<file path="config.mk">
export PLATFORM = asap7
export DESIGN_NAME = bscan_boundary_tap
export DESIGN_NICKNAME = d
export VERILOG_FILES = /design/src/rtl/bscan_pkg.sv /design/src/rtl/bscan_tap_fsm.sv /design/src/rtl/bscan_boundary_tap.sv
export SDC_FILE = /design/constraint.sdc
export NUM_CORES = 1
export LEC_CHECK = 0
export BUFFER_PORTS_ARGS = -buffer_cell BUFx2_ASAP7_75t_R
export CELL_PAD_IN_SITES_DETAIL_PLACEMENT = 0
export CELL_PAD_IN_SITES_GLOBAL_PLACEMENT = 1
export CORE_UTILIZATION = 45
export CORNER = BC
export DETAILED_ROUTE_END_ITERATION = 10
export PLACE_DENSITY = 0.82
export SKIP_CTS_REPAIR_TIMING = 1
export SYNTH_ARGS = -nofsm -noshare
export SYNTH_HDL_FRONTEND = slang
export SYNTH_SLANG_ARGS = --single-unit
</file>
<file path="constraint.sdc">
# times in ps, capacitances in fF
create_clock -name Clk -period 392 [get_ports Clk]
set_input_delay 39.2 -clock Clk [delete_from_list [all_inputs] [get_ports Clk]]
set_output_delay 39.2 -clock Clk [all_outputs]
set_load 0.5 [all_outputs]
</file>
<file path="src/rtl/bscan_pkg.sv">
// Shared TAP state encodings, instruction opcodes and the TAP next-state rule
// for the boundary-scan controller.
package bscan_pkg;

  localparam int unsigned TAP_W = 4;
  localparam int unsigned IR_W  = 2;

  typedef enum logic [TAP_W-1:0] {
    TAP_EXIT2_DR = 4'h0,
    TAP_EXIT1_DR = 4'h1,
    TAP_SHIFT_DR = 4'h2,
    TAP_PAUSE_DR = 4'h3,
    TAP_SEL_IR   = 4'h4,
    TAP_UPD_DR   = 4'h5,
    TAP_CAP_DR   = 4'h6,
    TAP_SEL_DR   = 4'h7,
    TAP_EXIT2_IR = 4'h8,
    TAP_EXIT1_IR = 4'h9,
    TAP_SHIFT_IR = 4'hA,
    TAP_PAUSE_IR = 4'hB,
    TAP_RTI      = 4'hC,
    TAP_UPD_IR   = 4'hD,
    TAP_CAP_IR   = 4'hE,
    TAP_TLR      = 4'hF
  } tap_state_e;

  typedef enum logic [IR_W-1:0] {
    IR_EXTEST = 2'b00,
    IR_SAMPLE = 2'b01,
    IR_INTEST = 2'b10,
    IR_BYPASS = 2'b11
  } ir_op_e;

  // Fixed pattern loaded into the IR shift stage on Capture-IR.
  localparam logic [IR_W-1:0] IR_CAPTURE = 2'b01;

  function automatic tap_state_e tap_next(input tap_state_e s, input logic tms);
    case (s)
      TAP_TLR:      tap_next = tms ? TAP_TLR      : TAP_RTI;
      TAP_RTI:      tap_next = tms ? TAP_SEL_DR   : TAP_RTI;
      TAP_SEL_DR:   tap_next = tms ? TAP_SEL_IR   : TAP_CAP_DR;
      TAP_CAP_DR:   tap_next = tms ? TAP_EXIT1_DR : TAP_SHIFT_DR;
      TAP_SHIFT_DR: tap_next = tms ? TAP_EXIT1_DR : TAP_SHIFT_DR;
      TAP_EXIT1_DR: tap_next = tms ? TAP_UPD_DR   : TAP_PAUSE_DR;
      TAP_PAUSE_DR: tap_next = tms ? TAP_EXIT2_DR : TAP_PAUSE_DR;
      TAP_EXIT2_DR: tap_next = tms ? TAP_UPD_DR   : TAP_SHIFT_DR;
      TAP_UPD_DR:   tap_next = tms ? TAP_SEL_DR   : TAP_RTI;
      TAP_SEL_IR:   tap_next = tms ? TAP_TLR      : TAP_CAP_IR;
      TAP_CAP_IR:   tap_next = tms ? TAP_EXIT1_IR : TAP_SHIFT_IR;
      TAP_SHIFT_IR: tap_next = tms ? TAP_EXIT1_IR : TAP_SHIFT_IR;
      TAP_EXIT1_IR: tap_next = tms ? TAP_UPD_IR   : TAP_PAUSE_IR;
      TAP_PAUSE_IR: tap_next = tms ? TAP_EXIT2_IR : TAP_PAUSE_IR;
      TAP_EXIT2_IR: tap_next = tms ? TAP_UPD_IR   : TAP_SHIFT_IR;
      TAP_UPD_IR:   tap_next = tms ? TAP_SEL_DR   : TAP_RTI;
      default:      tap_next = TAP_TLR;
    endcase
  endfunction

endpackage

</file>
<file path="src/rtl/bscan_tap_fsm.sv">
// 16-state TAP controller with one-hot decodes of the states the data
// and instruction paths act on.
module bscan_tap_fsm
  import bscan_pkg::*;
(
  input  logic       clk_i,
  input  logic       rst_i,
  input  logic       tms_i,
  output tap_state_e state_o,
  output logic       capture_dr_o,
  output logic       shift_dr_o,
  output logic       update_dr_o,
  output logic       capture_ir_o,
  output logic       shift_ir_o,
  output logic       update_ir_o,
  output logic       sel_ir_o,
  output logic       tlr_o
);

  tap_state_e state_q;

  always_ff @(posedge clk_i or posedge rst_i) begin
    if (rst_i) state_q <= TAP_TLR;
    else       state_q <= tap_next(state_q, tms_i);
  end

  assign state_o      = state_q;
  assign capture_dr_o = (state_q == TAP_CAP_DR);
  assign shift_dr_o   = (state_q == TAP_SHIFT_DR);
  assign update_dr_o  = (state_q == TAP_UPD_DR);
  assign capture_ir_o = (state_q == TAP_CAP_IR);
  assign shift_ir_o   = (state_q == TAP_SHIFT_IR);
  assign update_ir_o  = (state_q == TAP_UPD_IR);
  assign sel_ir_o     = (state_q == TAP_SEL_IR);
  assign tlr_o        = (state_q == TAP_TLR);

endmodule

</file>
<file path="src/rtl/bscan_boundary_tap.sv">
// Boundary-scan wrapper: TAP controller, IR, bypass bit, boundary shift/update
// register and the pin/core muxes around the core under test.
module bscan_boundary_tap
  import bscan_pkg::*;
#(
  parameter int unsigned NIn  = 3,
  parameter int unsigned NOut = 2
) (
  input  logic              Clk,
  input  logic              Reset,
  input  logic              TMS,
  input  logic              TDI,
  output logic              TDO,
  output logic              TDO_En,
  input  logic [NIn-1:0]    PinIn,
  output logic [NIn-1:0]    CoreIn,
  input  logic [NOut-1:0]   CoreOut,
  output logic [NOut-1:0]   PinOut,
  output logic [TAP_W-1:0]  TapState
);

  localparam int unsigned BrW = NIn + NOut;

  tap_state_e          tap_state;
  logic                capture_dr, shift_dr, update_dr;
  logic                capture_ir, shift_ir, update_ir;
  logic                sel_ir, tlr;

  ir_op_e              ir_q, ir_d;
  logic [IR_W-1:0]     irs_q, irs_d;
  logic [BrW-1:0]      br_q, br_d;
  logic [BrW-1:0]      ur_q, ur_d;
  logic                bypass_q, bypass_d;
  logic                tdo_q, tdo_d;
  logic                tdo_en_q, tdo_en_d;
  logic                br_sel;

  bscan_tap_fsm u_fsm (
    .clk_i        (Clk),
    .rst_i        (Reset),
    .tms_i        (TMS),
    .state_o      (tap_state),
    .capture_dr_o (capture_dr),
    .shift_dr_o   (shift_dr),
    .update_dr_o  (update_dr),
    .capture_ir_o (capture_ir),
    .shift_ir_o   (shift_ir),
    .update_ir_o  (update_ir),
    .sel_ir_o     (sel_ir),
    .tlr_o        (tlr)
  );

  assign br_sel = (ir_q != IR_BYPASS);

  // Register next-state; Select-IR with TMS=1 is the only TMS path into TLR.
  always_comb begin
    ir_d     = ir_q;
    irs_d    = irs_q;
    br_d     = br_q;
    ur_d     = ur_q;
    bypass_d = bypass_q;
    if (tlr || (sel_ir && TMS)) ir_d = IR_BYPASS;
    else if (update_ir)         ir_d = ir_op_e'(irs_q);
    if (capture_ir)    irs_d = IR_CAPTURE;
    else if (shift_ir) irs_d = {TDI, irs_q[IR_W-1]};
    if (capture_dr) begin
      if (br_sel) br_d = {CoreOut, PinIn};
      else        bypass_d = 1'b0;
    end else if (shift_dr) begin
      if (br_sel) br_d = {TDI, br_q[BrW-1:1]};
      else        bypass_d = TDI;
    end
    if (update_dr && br_sel) ur_d = br_q;
  end

  always_ff @(posedge Clk or posedge Reset) begin
    if (Reset) begin
      ir_q     <= IR_BYPASS;
      irs_q    <= '0;
      br_q     <= '0;
      ur_q     <= '0;
      bypass_q <= 1'b0;
    end else begin
      ir_q     <= ir_d;
      irs_q    <= irs_d;
      br_q     <= br_d;
      ur_q     <= ur_d;
      bypass_q <= bypass_d;
    end
  end

  // Serial output launched on the falling edge so it is stable at the next rise.
  always_comb begin
    tdo_en_d = shift_dr || shift_ir;
    tdo_d    = 1'b0;
    if (shift_ir)      tdo_d = irs_q[0];
    else if (shift_dr) tdo_d = br_sel ? br_q[0] : bypass_q;
  end

  always_ff @(negedge Clk or posedge Reset) begin
    if (Reset) begin
      tdo_q    <= 1'b0;
      tdo_en_q <= 1'b0;
    end else begin
      tdo_q    <= tdo_d;
      tdo_en_q <= tdo_en_d;
    end
  end

  assign TDO      = tdo_q;
  assign TDO_En   = tdo_en_q;
  assign TapState = tap_state;
  assign CoreIn   = (ir_q == IR_INTEST) ? ur_q[NIn-1:0] : PinIn;
  assign PinOut   = ((ir_q == IR_EXTEST) || (ir_q == IR_INTEST)) ? ur_q[BrW-1:NIn] : CoreOut;

endmodule

</file>
==> results.tsv, run 1 <==
metric	value	unit
Distinct cells, synth	32	
Chip Width	8.47	µm
Seq pwr share	35.0	%
grt ovf	0	
Switch Pwr	0.197	mW
Placed Area	21.9	µm²
Clock Latency Late Sink	40	ps
CTS tree	done	
DRC errors left	0	
total number of yosys warnings	1	
# port buffers	19	
WL M4	39	µm
Final ANT Viol Nets	0	
worst relative slew slack	77.7	%
crit path max fanout	1	
crit path capture type	output port	
largest net degree at the start of global routing	16	
final worst slack	54.8	ps
largest family of logic cells by synthesized area	compound AO/OA/AOI/OAI gates	
crit path from	TDO_En	
row count	23	
Compound-Gate Fraction of Synth Area	25.2	%
GRT Util Overall	6.81	%
CTS buffer count	3	
worst slew pin tran	71.3	ps
vias per inst	6.42	
worst slack at placement	59.7	ps
Reg-to-Reg Start	u_fsm.state_o[3]	
max-cap check violation count	0	
commonest non-fill, non-tap cells in the layout	BUFx2, DFFASRHQNx1, TIEHIx1	
r2r endpoint	TDO	
Layout Cells excl Fill	218	
Core Box Area	39.9	µm²
I/O pins	20	
asr flop ratio synth	100	%
Total Wirelength	363	µm
ant diodes	0	
Post-Route Skew	8.29	ps
Filler cells	239	
startpoint types	register	
P_int	0.271	mW
P per Cell Area	21100	nW/µm²
wire per inst	1.67	µm
share of cells above drive strength 1	36.6	%
CTS Sinks	21	
Setup crit end	TDO_En	
cell count after placement	213	
Root Driver	BUFx2	
Fin. Hold Viols	0	
clock power share	9.0	%
hpwl dp	277	µm
simple-gate share of the synthesized area	21.3	%
via count	1400	
RSZ-0062 raised after global routing	false	
final net count	182	
post-synthesis cell count	131	
Initial Utilization	47.2	%
P_leak	10.3	nW
area of the multi-input gates	8.75	µm²
P&R area growth vs syn	18.0	%
post-synthesis sequential area ratio	42.3	%
Sw Ratio	42.1	%
status	completed	
commonest non-fill, non-tap cell in the layout	BUFx2	
mapped cell area	18.8	µm²
flip-flop and latch area	7.96	µm²
flop2flop setup slack	62	ps
Clock transition at path regs	28	ps
Peak VDD IR	5.21	mV
H-Tree Depth	1	
setup TNS	0	ps
post-synthesis adder-cell area fraction	0	%
number of global-route vias before repair	1308	
Synth Register Bits	21	
WS Path Type	register to output port	
first-pass GRT wire length	612	µm
full die area	71.7	µm²
critical path arrival	298	ps
xor/xnor share of the synthesized area	0	%
reg2reg path depth	3	
WL M3	172	µm
post-layout util	55.7	%
maximum clock path buffer count	2	
TritonRoute pass-1 iters	2	
Syn Area/Cell	0.144	µm²
worst endpoint required time	353	ps
Hold Path Class	input pin to asynchronous set/reset pin	
RePlAce Congestion	0.482	
predominant post-synthesis flop cell	DFFASRHQNx1	
DRT M2 WL	137	µm
final-report max-slew violation count	0	
Iteration-0 DRC Markers	22	
Die H	8.47	µm
final setup vio count	0	
fin area	22.2	µm²
Combinational Power Share	56.0	%
[flip-flops by register name (all words and copies together), names as in the netlist]
name           count
br_q               5
ur_q               5
u_fsm.state_o      4
ir_q               2
irs_q              2
TDO                1
TDO_En             1
bypass_q           1
[metrics by stage]
stage,hold slack [ps],total power [mW]
2_1_floorplan,39.7,0.403
3_3_place_gp,42.5,0.427
3_5_place_dp,42.0,0.430
4_1_cts,9.27,0.469
5_1_grt,9.94,0.485
6_report,8.97,0.469
[cells by family after synthesis]
| group | count (synthesis) |
|---|---|
| AND/OR/NAND/NOR | 38 |
| buffers and inverters | 30 |
| flip-flops | 21 |
| AO/OA/AOI/OAI | 41 |
| other | 1 |
[power groups by stage]
stage / sequential [mW] / combinational [mW] / clock, mW
finish: 0.164 / 0.262 / 0.0421
global route: 0.167 / 0.274 / 0.0443
CTS: 0.164 / 0.262 / 0.0425
detailed placement: 0.167 / 0.260 / 0.00219
global placement: 0.166 / 0.258 / 0.00219
floorplan: 0.161 / 0.240 / 0.00219
[metal layers]
layer  global-route usage (%)  share of wire (%)
M5                       2.39                3.9
M4                       1.92                 11
M2                       16.2                 38
M6                          0                  0
M7                          0                  0
M3                       12.9                 47
[critical path, cell delays in order (launching register included)]
cell and delay, ps:
DFFASRHQNx1 38, INVx1 7, BUFx2 13
[synth_stat cells (all sizes together), types with 3 or more instances]
cell       count  area [µm²]
OR3            7       0.656
AND2           4       0.350
DFFASRHQN     21        7.96
OR2            3       0.350
AO21           7       0.612
NOR2           5       0.496
OA21          15        1.53
OR5            5       0.583
AND3           5       0.437
NAND2          3       0.321
AND4           4       0.408
AO32           4       0.467
AOI21          3       0.350
OAI21          4       0.467
BUF            9        1.08
INV           21        1.01
[final cells by class]
type	count	area share (%)
Inverter	20	4.33
Tap cell	46	6.04
Timing Repair Buffer	25	8.60
Tie cell	21	4.13
Clock buffer	4	1.31
Sequential cell	21	35.8
Clock inverter	2	0.394
Multi-Input combinational cell	79	39.4
[worst min-delay path by stage]
stage	slack, ps	cells after the start	endpoint	start
2_1_floorplan	40	1	bypass_q	bypass_q
3_3_place_gp	42	1	bypass_q	bypass_q
3_5_place_dp	42	1	bypass_q	bypass_q
4_1_cts	9	2	irs_q[0]	Reset
5_1_grt	10	2	irs_q[0]	Reset
6_report	9	2	irs_q[1]	Reset
Power figures use the tool's default switching activity.
==> run 2, diff against run 1 <==
Settings changed: CORE_UTILIZATION 45 to 25, PLACE_DENSITY 0.82 to default, PLACE_DENSITY_LB_ADDON from default to 0.3.
==> run 2 against run 1 <==
Compared with the run above:
- die area is 59% higher
- largest cell class unchanged
- worst setup slack barely moved
- critical path depth is the same
- largest power group unchanged
- register-to-register slack improved by 11 ps
- first-iteration DRC count rose by 41%
- non-clock buffer count unchanged
==> results.tsv, run 2 (same netlist as run 1, synthesis figures left out) <==
metric	value	unit
vias per inst	5.94	
CTS tree	done	
full die area	114	µm²
TritonRoute pass-1 iters	3	
Die H	10.7	µm
P&R area growth vs syn	21.0	%
Fin. Hold Viols	0	
# port buffers	19	
share of cells above drive strength 1	36.6	%
max-cap check violation count	0	
maximum clock path buffer count	2	
row count	31	
Hold Path Class	input pin to asynchronous set/reset pin	
commonest non-fill, non-tap cells in the layout	BUFx2, DFFASRHQNx1, TIEHIx1	
critical path arrival	298	ps
DRC errors left	0	
Clock Latency Late Sink	40	ps
hpwl dp	308	µm
final worst slack	54.8	ps
Total Wirelength	392	µm
flop2flop setup slack	74	ps
ant diodes	0	
worst slack at placement	70.2	ps
worst relative slew slack	80.2	%
post-layout util	31.5	%
Post-Route Skew	8.01	ps
number of global-route vias before repair	1291	
first-pass GRT wire length	643	µm
final-report max-slew violation count	0	
Clock transition at path regs	27	ps
H-Tree Depth	1	
P_leak	10.4	nW
RePlAce Congestion	0.510	
cell count after placement	229	
startpoint types	register	
Chip Width	10.7	µm
hold slack final	12.6	ps
commonest non-fill, non-tap cell in the layout	BUFx2	
Root Driver	BUFx2	
RSZ-0062 raised after global routing	false	
worst slew pin tran	63.2	ps
worst endpoint required time	353	ps
wire per inst	1.68	µm
Peak VDD IR	3.18	mV
WS Path Type	register to output port	
final net count	182	
grt ovf	0	
P per Cell Area	20900	nW/µm²
Final ANT Viol Nets	0	
GRT Util Overall	4.41	%
Power Total	0.477	mW
Layout Cells excl Fill	234	
Iteration-0 DRC Markers	31	
largest net degree at the start of global routing	16	
CTS Sinks	21	
via count	1391	
final setup vio count	0	
setup TNS	0	ps
Initial Utilization	26.0	%
crit path capture type	output port	
I/O pins	20	
CTS buffer count	3	
status	completed	
Core Box Area	72.3	µm²
fin area	22.8	µm²
crit path max fanout	1	
Placed Area	22.4	µm²
==> run 2: cell type report <==
class	instances	area, µm²
clock buffers	4	0.394
clock inverters	2	0.0875
fillers	351	49.5
inverters	20	0.962
multi-input cells	79	8.75
flip-flops and latches	21	7.96
well taps	62	1.81
tie cells	21	0.919
repair buffers	25	1.91
==> run 2: layer usage <==
metal | vias to the layer above | global-route usage, % | routed length, µm
M1 | 521 | - | -
M2 | 795 | 10.4 | 165
M3 | 62 | 8.51 | 190
M4 | 13 | 1.08 | 25
M5 | 0 | 1.43 | 11
M6 | 0 | 0 | 0
M7 | - | 0 | 0
==> run 2: final timing paths <==
check,startpoint,cells past startpoint,end
worst min register to register,bypass_q,1,bypass_q
worst min-delay path,Reset,2,irs_q[0]
worst max register to register,ir_q[1],3,TDO
max in group asynchronous,Reset,2,TDO
min in group Clk,TMS,3,u_fsm.state_o[0]
worst max-delay path,TDO_En,2,TDO_En
==> run 2: power by group <==
part | internal, mW | switching (mW) | leakage, nW | total (mW)
combinational | 0.124 | 0.143 | 7.62 | 0.267
sequential | 0.132 | 0.0268 | 2.44 | 0.159
clock | 0.0231 | 0.0275 | 0.315 | 0.0506
total | 0.279 | 0.197 | 10.4 | 0.477
==> run 2: critical path: stages, from the launching register on <==
cell and delay (ps):
DFFASRHQNx1 39, INVx1 7, BUFx2 13
==> run 3, diff against run 2 <==
Settings changed: BUFFER_PORTS_ARGS -buffer_cell BUFx2_ASAP7_75t_R to default, DONT_BUFFER_PORTS from default to 1, SYNTH_HIERARCHICAL from default to 1, SYNTH_MINIMUM_KEEP_SIZE from default to 0.
==> run 3 against run 2 <==
Compared with the run above:
- clock power is essentially flat
- die area grew 0.38%
- highest routed layer unchanged
- count of clock-buffer cells in the layout is the same
- synthesized cell count grew 6.1%
- clock skew shrank 0.30 ps
- critical path type is now register to register
==> results.tsv, run 3 <==
metric	value	unit
TritonRoute pass-1 iters	3	
vias per inst	5.43	
most frequent cell after synthesis	DFFASRHQNx1	
area of the multi-input gates	8.63	µm²
RePlAce Congestion	0.494	
final-report max-slew violation count	0	
WS Path Type	register to register	
hold slack final	2.77	ps
status	completed	
asr flop ratio synth	100	%
P_leak	10.4	nW
synth cell count leaders	DFFASRHQNx1, INVx1, NAND2x1	
DRT M2 WL	132	µm
full die area	114	µm²
crit path max fanout	7	
flop2flop setup slack	57	ps
flip-flop and latch area	7.96	µm²
slowest cell delay on critical path	52	ps
Clock transition at path regs	27	ps
Placed Area	21.0	µm²
RSZ-0062 raised after global routing	false	
largest net degree at the start of global routing	18	
WHS Path Cells	1	
WP buf/inv	1	
setup TNS	0	ps
reg2reg path depth	4	
row count	31	
fin area	21.5	µm²
Root Driver	BUFx2	
Fin. Hold Viols	0	
top-area cell type share of the netlist area	42.1	%
critical path arrival	168	ps
wire per inst	1.52	µm
I/O pins	20	
Worst path slowest cell	DFFASRHQNx1	
worst slew pin tran	81.7	ps
Peak VDD IR	2.70	mV
DRC errors left	0	
final setup vio count	0	
WHS Endpoint	u_fsm/state_o[0]	
CTS tree	done	
WL M3	168	µm
worst relative slew slack	74.5	%
Final ANT Viol Nets	0	
delay-heaviest family, CP	flip-flops	
P&R area growth vs syn	13.4	%
number of global-route vias before repair	1212	
P per Cell Area	19300	nW/µm²
Initial Utilization	26.2	%
grt ovf	0	
crit-path cells	BUFx3, AND4x1, NAND2x1, OAI22x1	
Core Box Area	72.3	µm²
startpoint types	register	
post-synthesis cell count	139	
Distinct cells, synth	29	
Clock Latency Late Sink	40	ps
Filler cells	383	
Chip Width	10.7	µm
CTS buffer count	3	
Synth Register Bits	21	
Stages on worst setup path	4	
WL M4	26	µm
max-cap check violation count	0	
share of cells above drive strength 1	24.7	%
predominant post-synthesis flop cell	DFFASRHQNx1	
Total Wirelength	341	µm
area leader, netlist	DFFASRHQNx1	
min-delay src	TMS	
Syn Area/Cell	0.136	µm²
post-layout util	29.7	%
post-synthesis sequential area ratio	42.1	%
mapped cell area	18.9	µm²
worst endpoint required time	225	ps
synth top area cells	DFFASRHQNx1, NAND2x1, AO21x1, BUFx6f, AOI21x1	
Reg-to-Reg Start	u_fsm/state_o[3]	
H-Tree Depth	1	
commonest non-fill, non-tap cells in the layout	DFFASRHQNx1, TIEHIx1, INVx1	
Hold Path Class	input pin to register	
hpwl dp	272	µm
CTS Sinks	21	
crit path capture type	register	
r2r endpoint	TDO	
via count	1217	
Die H	10.7	µm
Iteration-0 DRC Markers	38	
GRT Util Overall	3.88	%
# port buffers	0	
total number of yosys warnings	33	
final net count	172	
Post-Route Skew	7.71	ps
maximum clock path buffer count	2	
first-pass GRT wire length	563	µm
ant diodes	0	
[run 3: changes by cell type after synthesis, moves of 4 or more]
| cell | before | now |
|---|---|---|
| AND3x1 | 5 | 9 |
| AO21x1 | 7 | 12 |
| AO32x1 | 4 | 0 |
| AOI21x1 | 3 | 7 |
| NAND2x1 | 2 | 18 |
| OA211x2 | 2 | 6 |
| OA21x2 | 15 | 7 |
| OR3x1 | 6 | 2 |
| OR5x1 | 5 | 1 |
[run 3: how the worst max path moves through the flow]
stage                startpoint  endpoint  slack, ps
2_1_floorplan  u_fsm/state_o[3]       TDO         58
3_3_place_gp   u_fsm/state_o[3]       TDO         58
3_5_place_dp   u_fsm/state_o[3]       TDO         55
4_1_cts        u_fsm/state_o[3]       TDO         57
5_1_grt        u_fsm/state_o[3]       TDO         53
6_report       u_fsm/state_o[3]       TDO         57
[run 3: worst reg2reg max path, stage delays in order, from the launching register on]
cell and delay (ps):
DFFASRHQNx1 52, BUFx3 22, AND4x1 35, NAND2x1 12, OAI22x1 12
[run 3: layout make-up]
| type | instances | area share [%] |
|---|---|---|
| multi-input combinational | 86 | 40.2 |
| clock buffer | 4 | 1.83 |
| sequential | 21 | 37.1 |
| timing repair buffer | 7 | 2.79 |
| tap | 62 | 8.42 |
| clock inverter | 2 | 0.408 |
| tie | 21 | 4.28 |
| inverter | 21 | 4.96 |
[run 3: where the power goes]
part	internal [mW]	switching, mW	leakage, nW
Combinational	0.0911	0.103	7.60
Sequential	0.136	0.0342	2.53
Clock	0.0231	0.0278	0.315
[run 3: through the flow]
stage          instances  total power, mW  worst slack [ps]
2_1_floorplan        158            0.365              58.1
3_5_place_dp         218            0.371              55.0
5_1_grt              224            0.432              53.0
6_report             224            0.415              57.0
4_1_cts              223            0.418              57.5
3_3_place_gp         218            0.369              58.3
[run 3: logic make-up after synthesis]
logic type,synth area share (%)
other cells,0.462
flops,42.1
simple gates,21.6
compound gates,24.0
buf+inv,11.9
[run 3: layer usage]
| layer | track usage [%] | vias to the layer above | share of wire (%) |
|---|---|---|---|
| M6 | 0 | 0 | 0 |
| M3 | 7.88 | 51 | 49 |
| M2 | 7.94 | 672 | 39 |
| M7 | 0 | - | 0 |
| M5 | 1.16 | 0 | 3.8 |
| M4 | 1.95 | 10 | 7.6 |
| M1 | - | 484 | - |
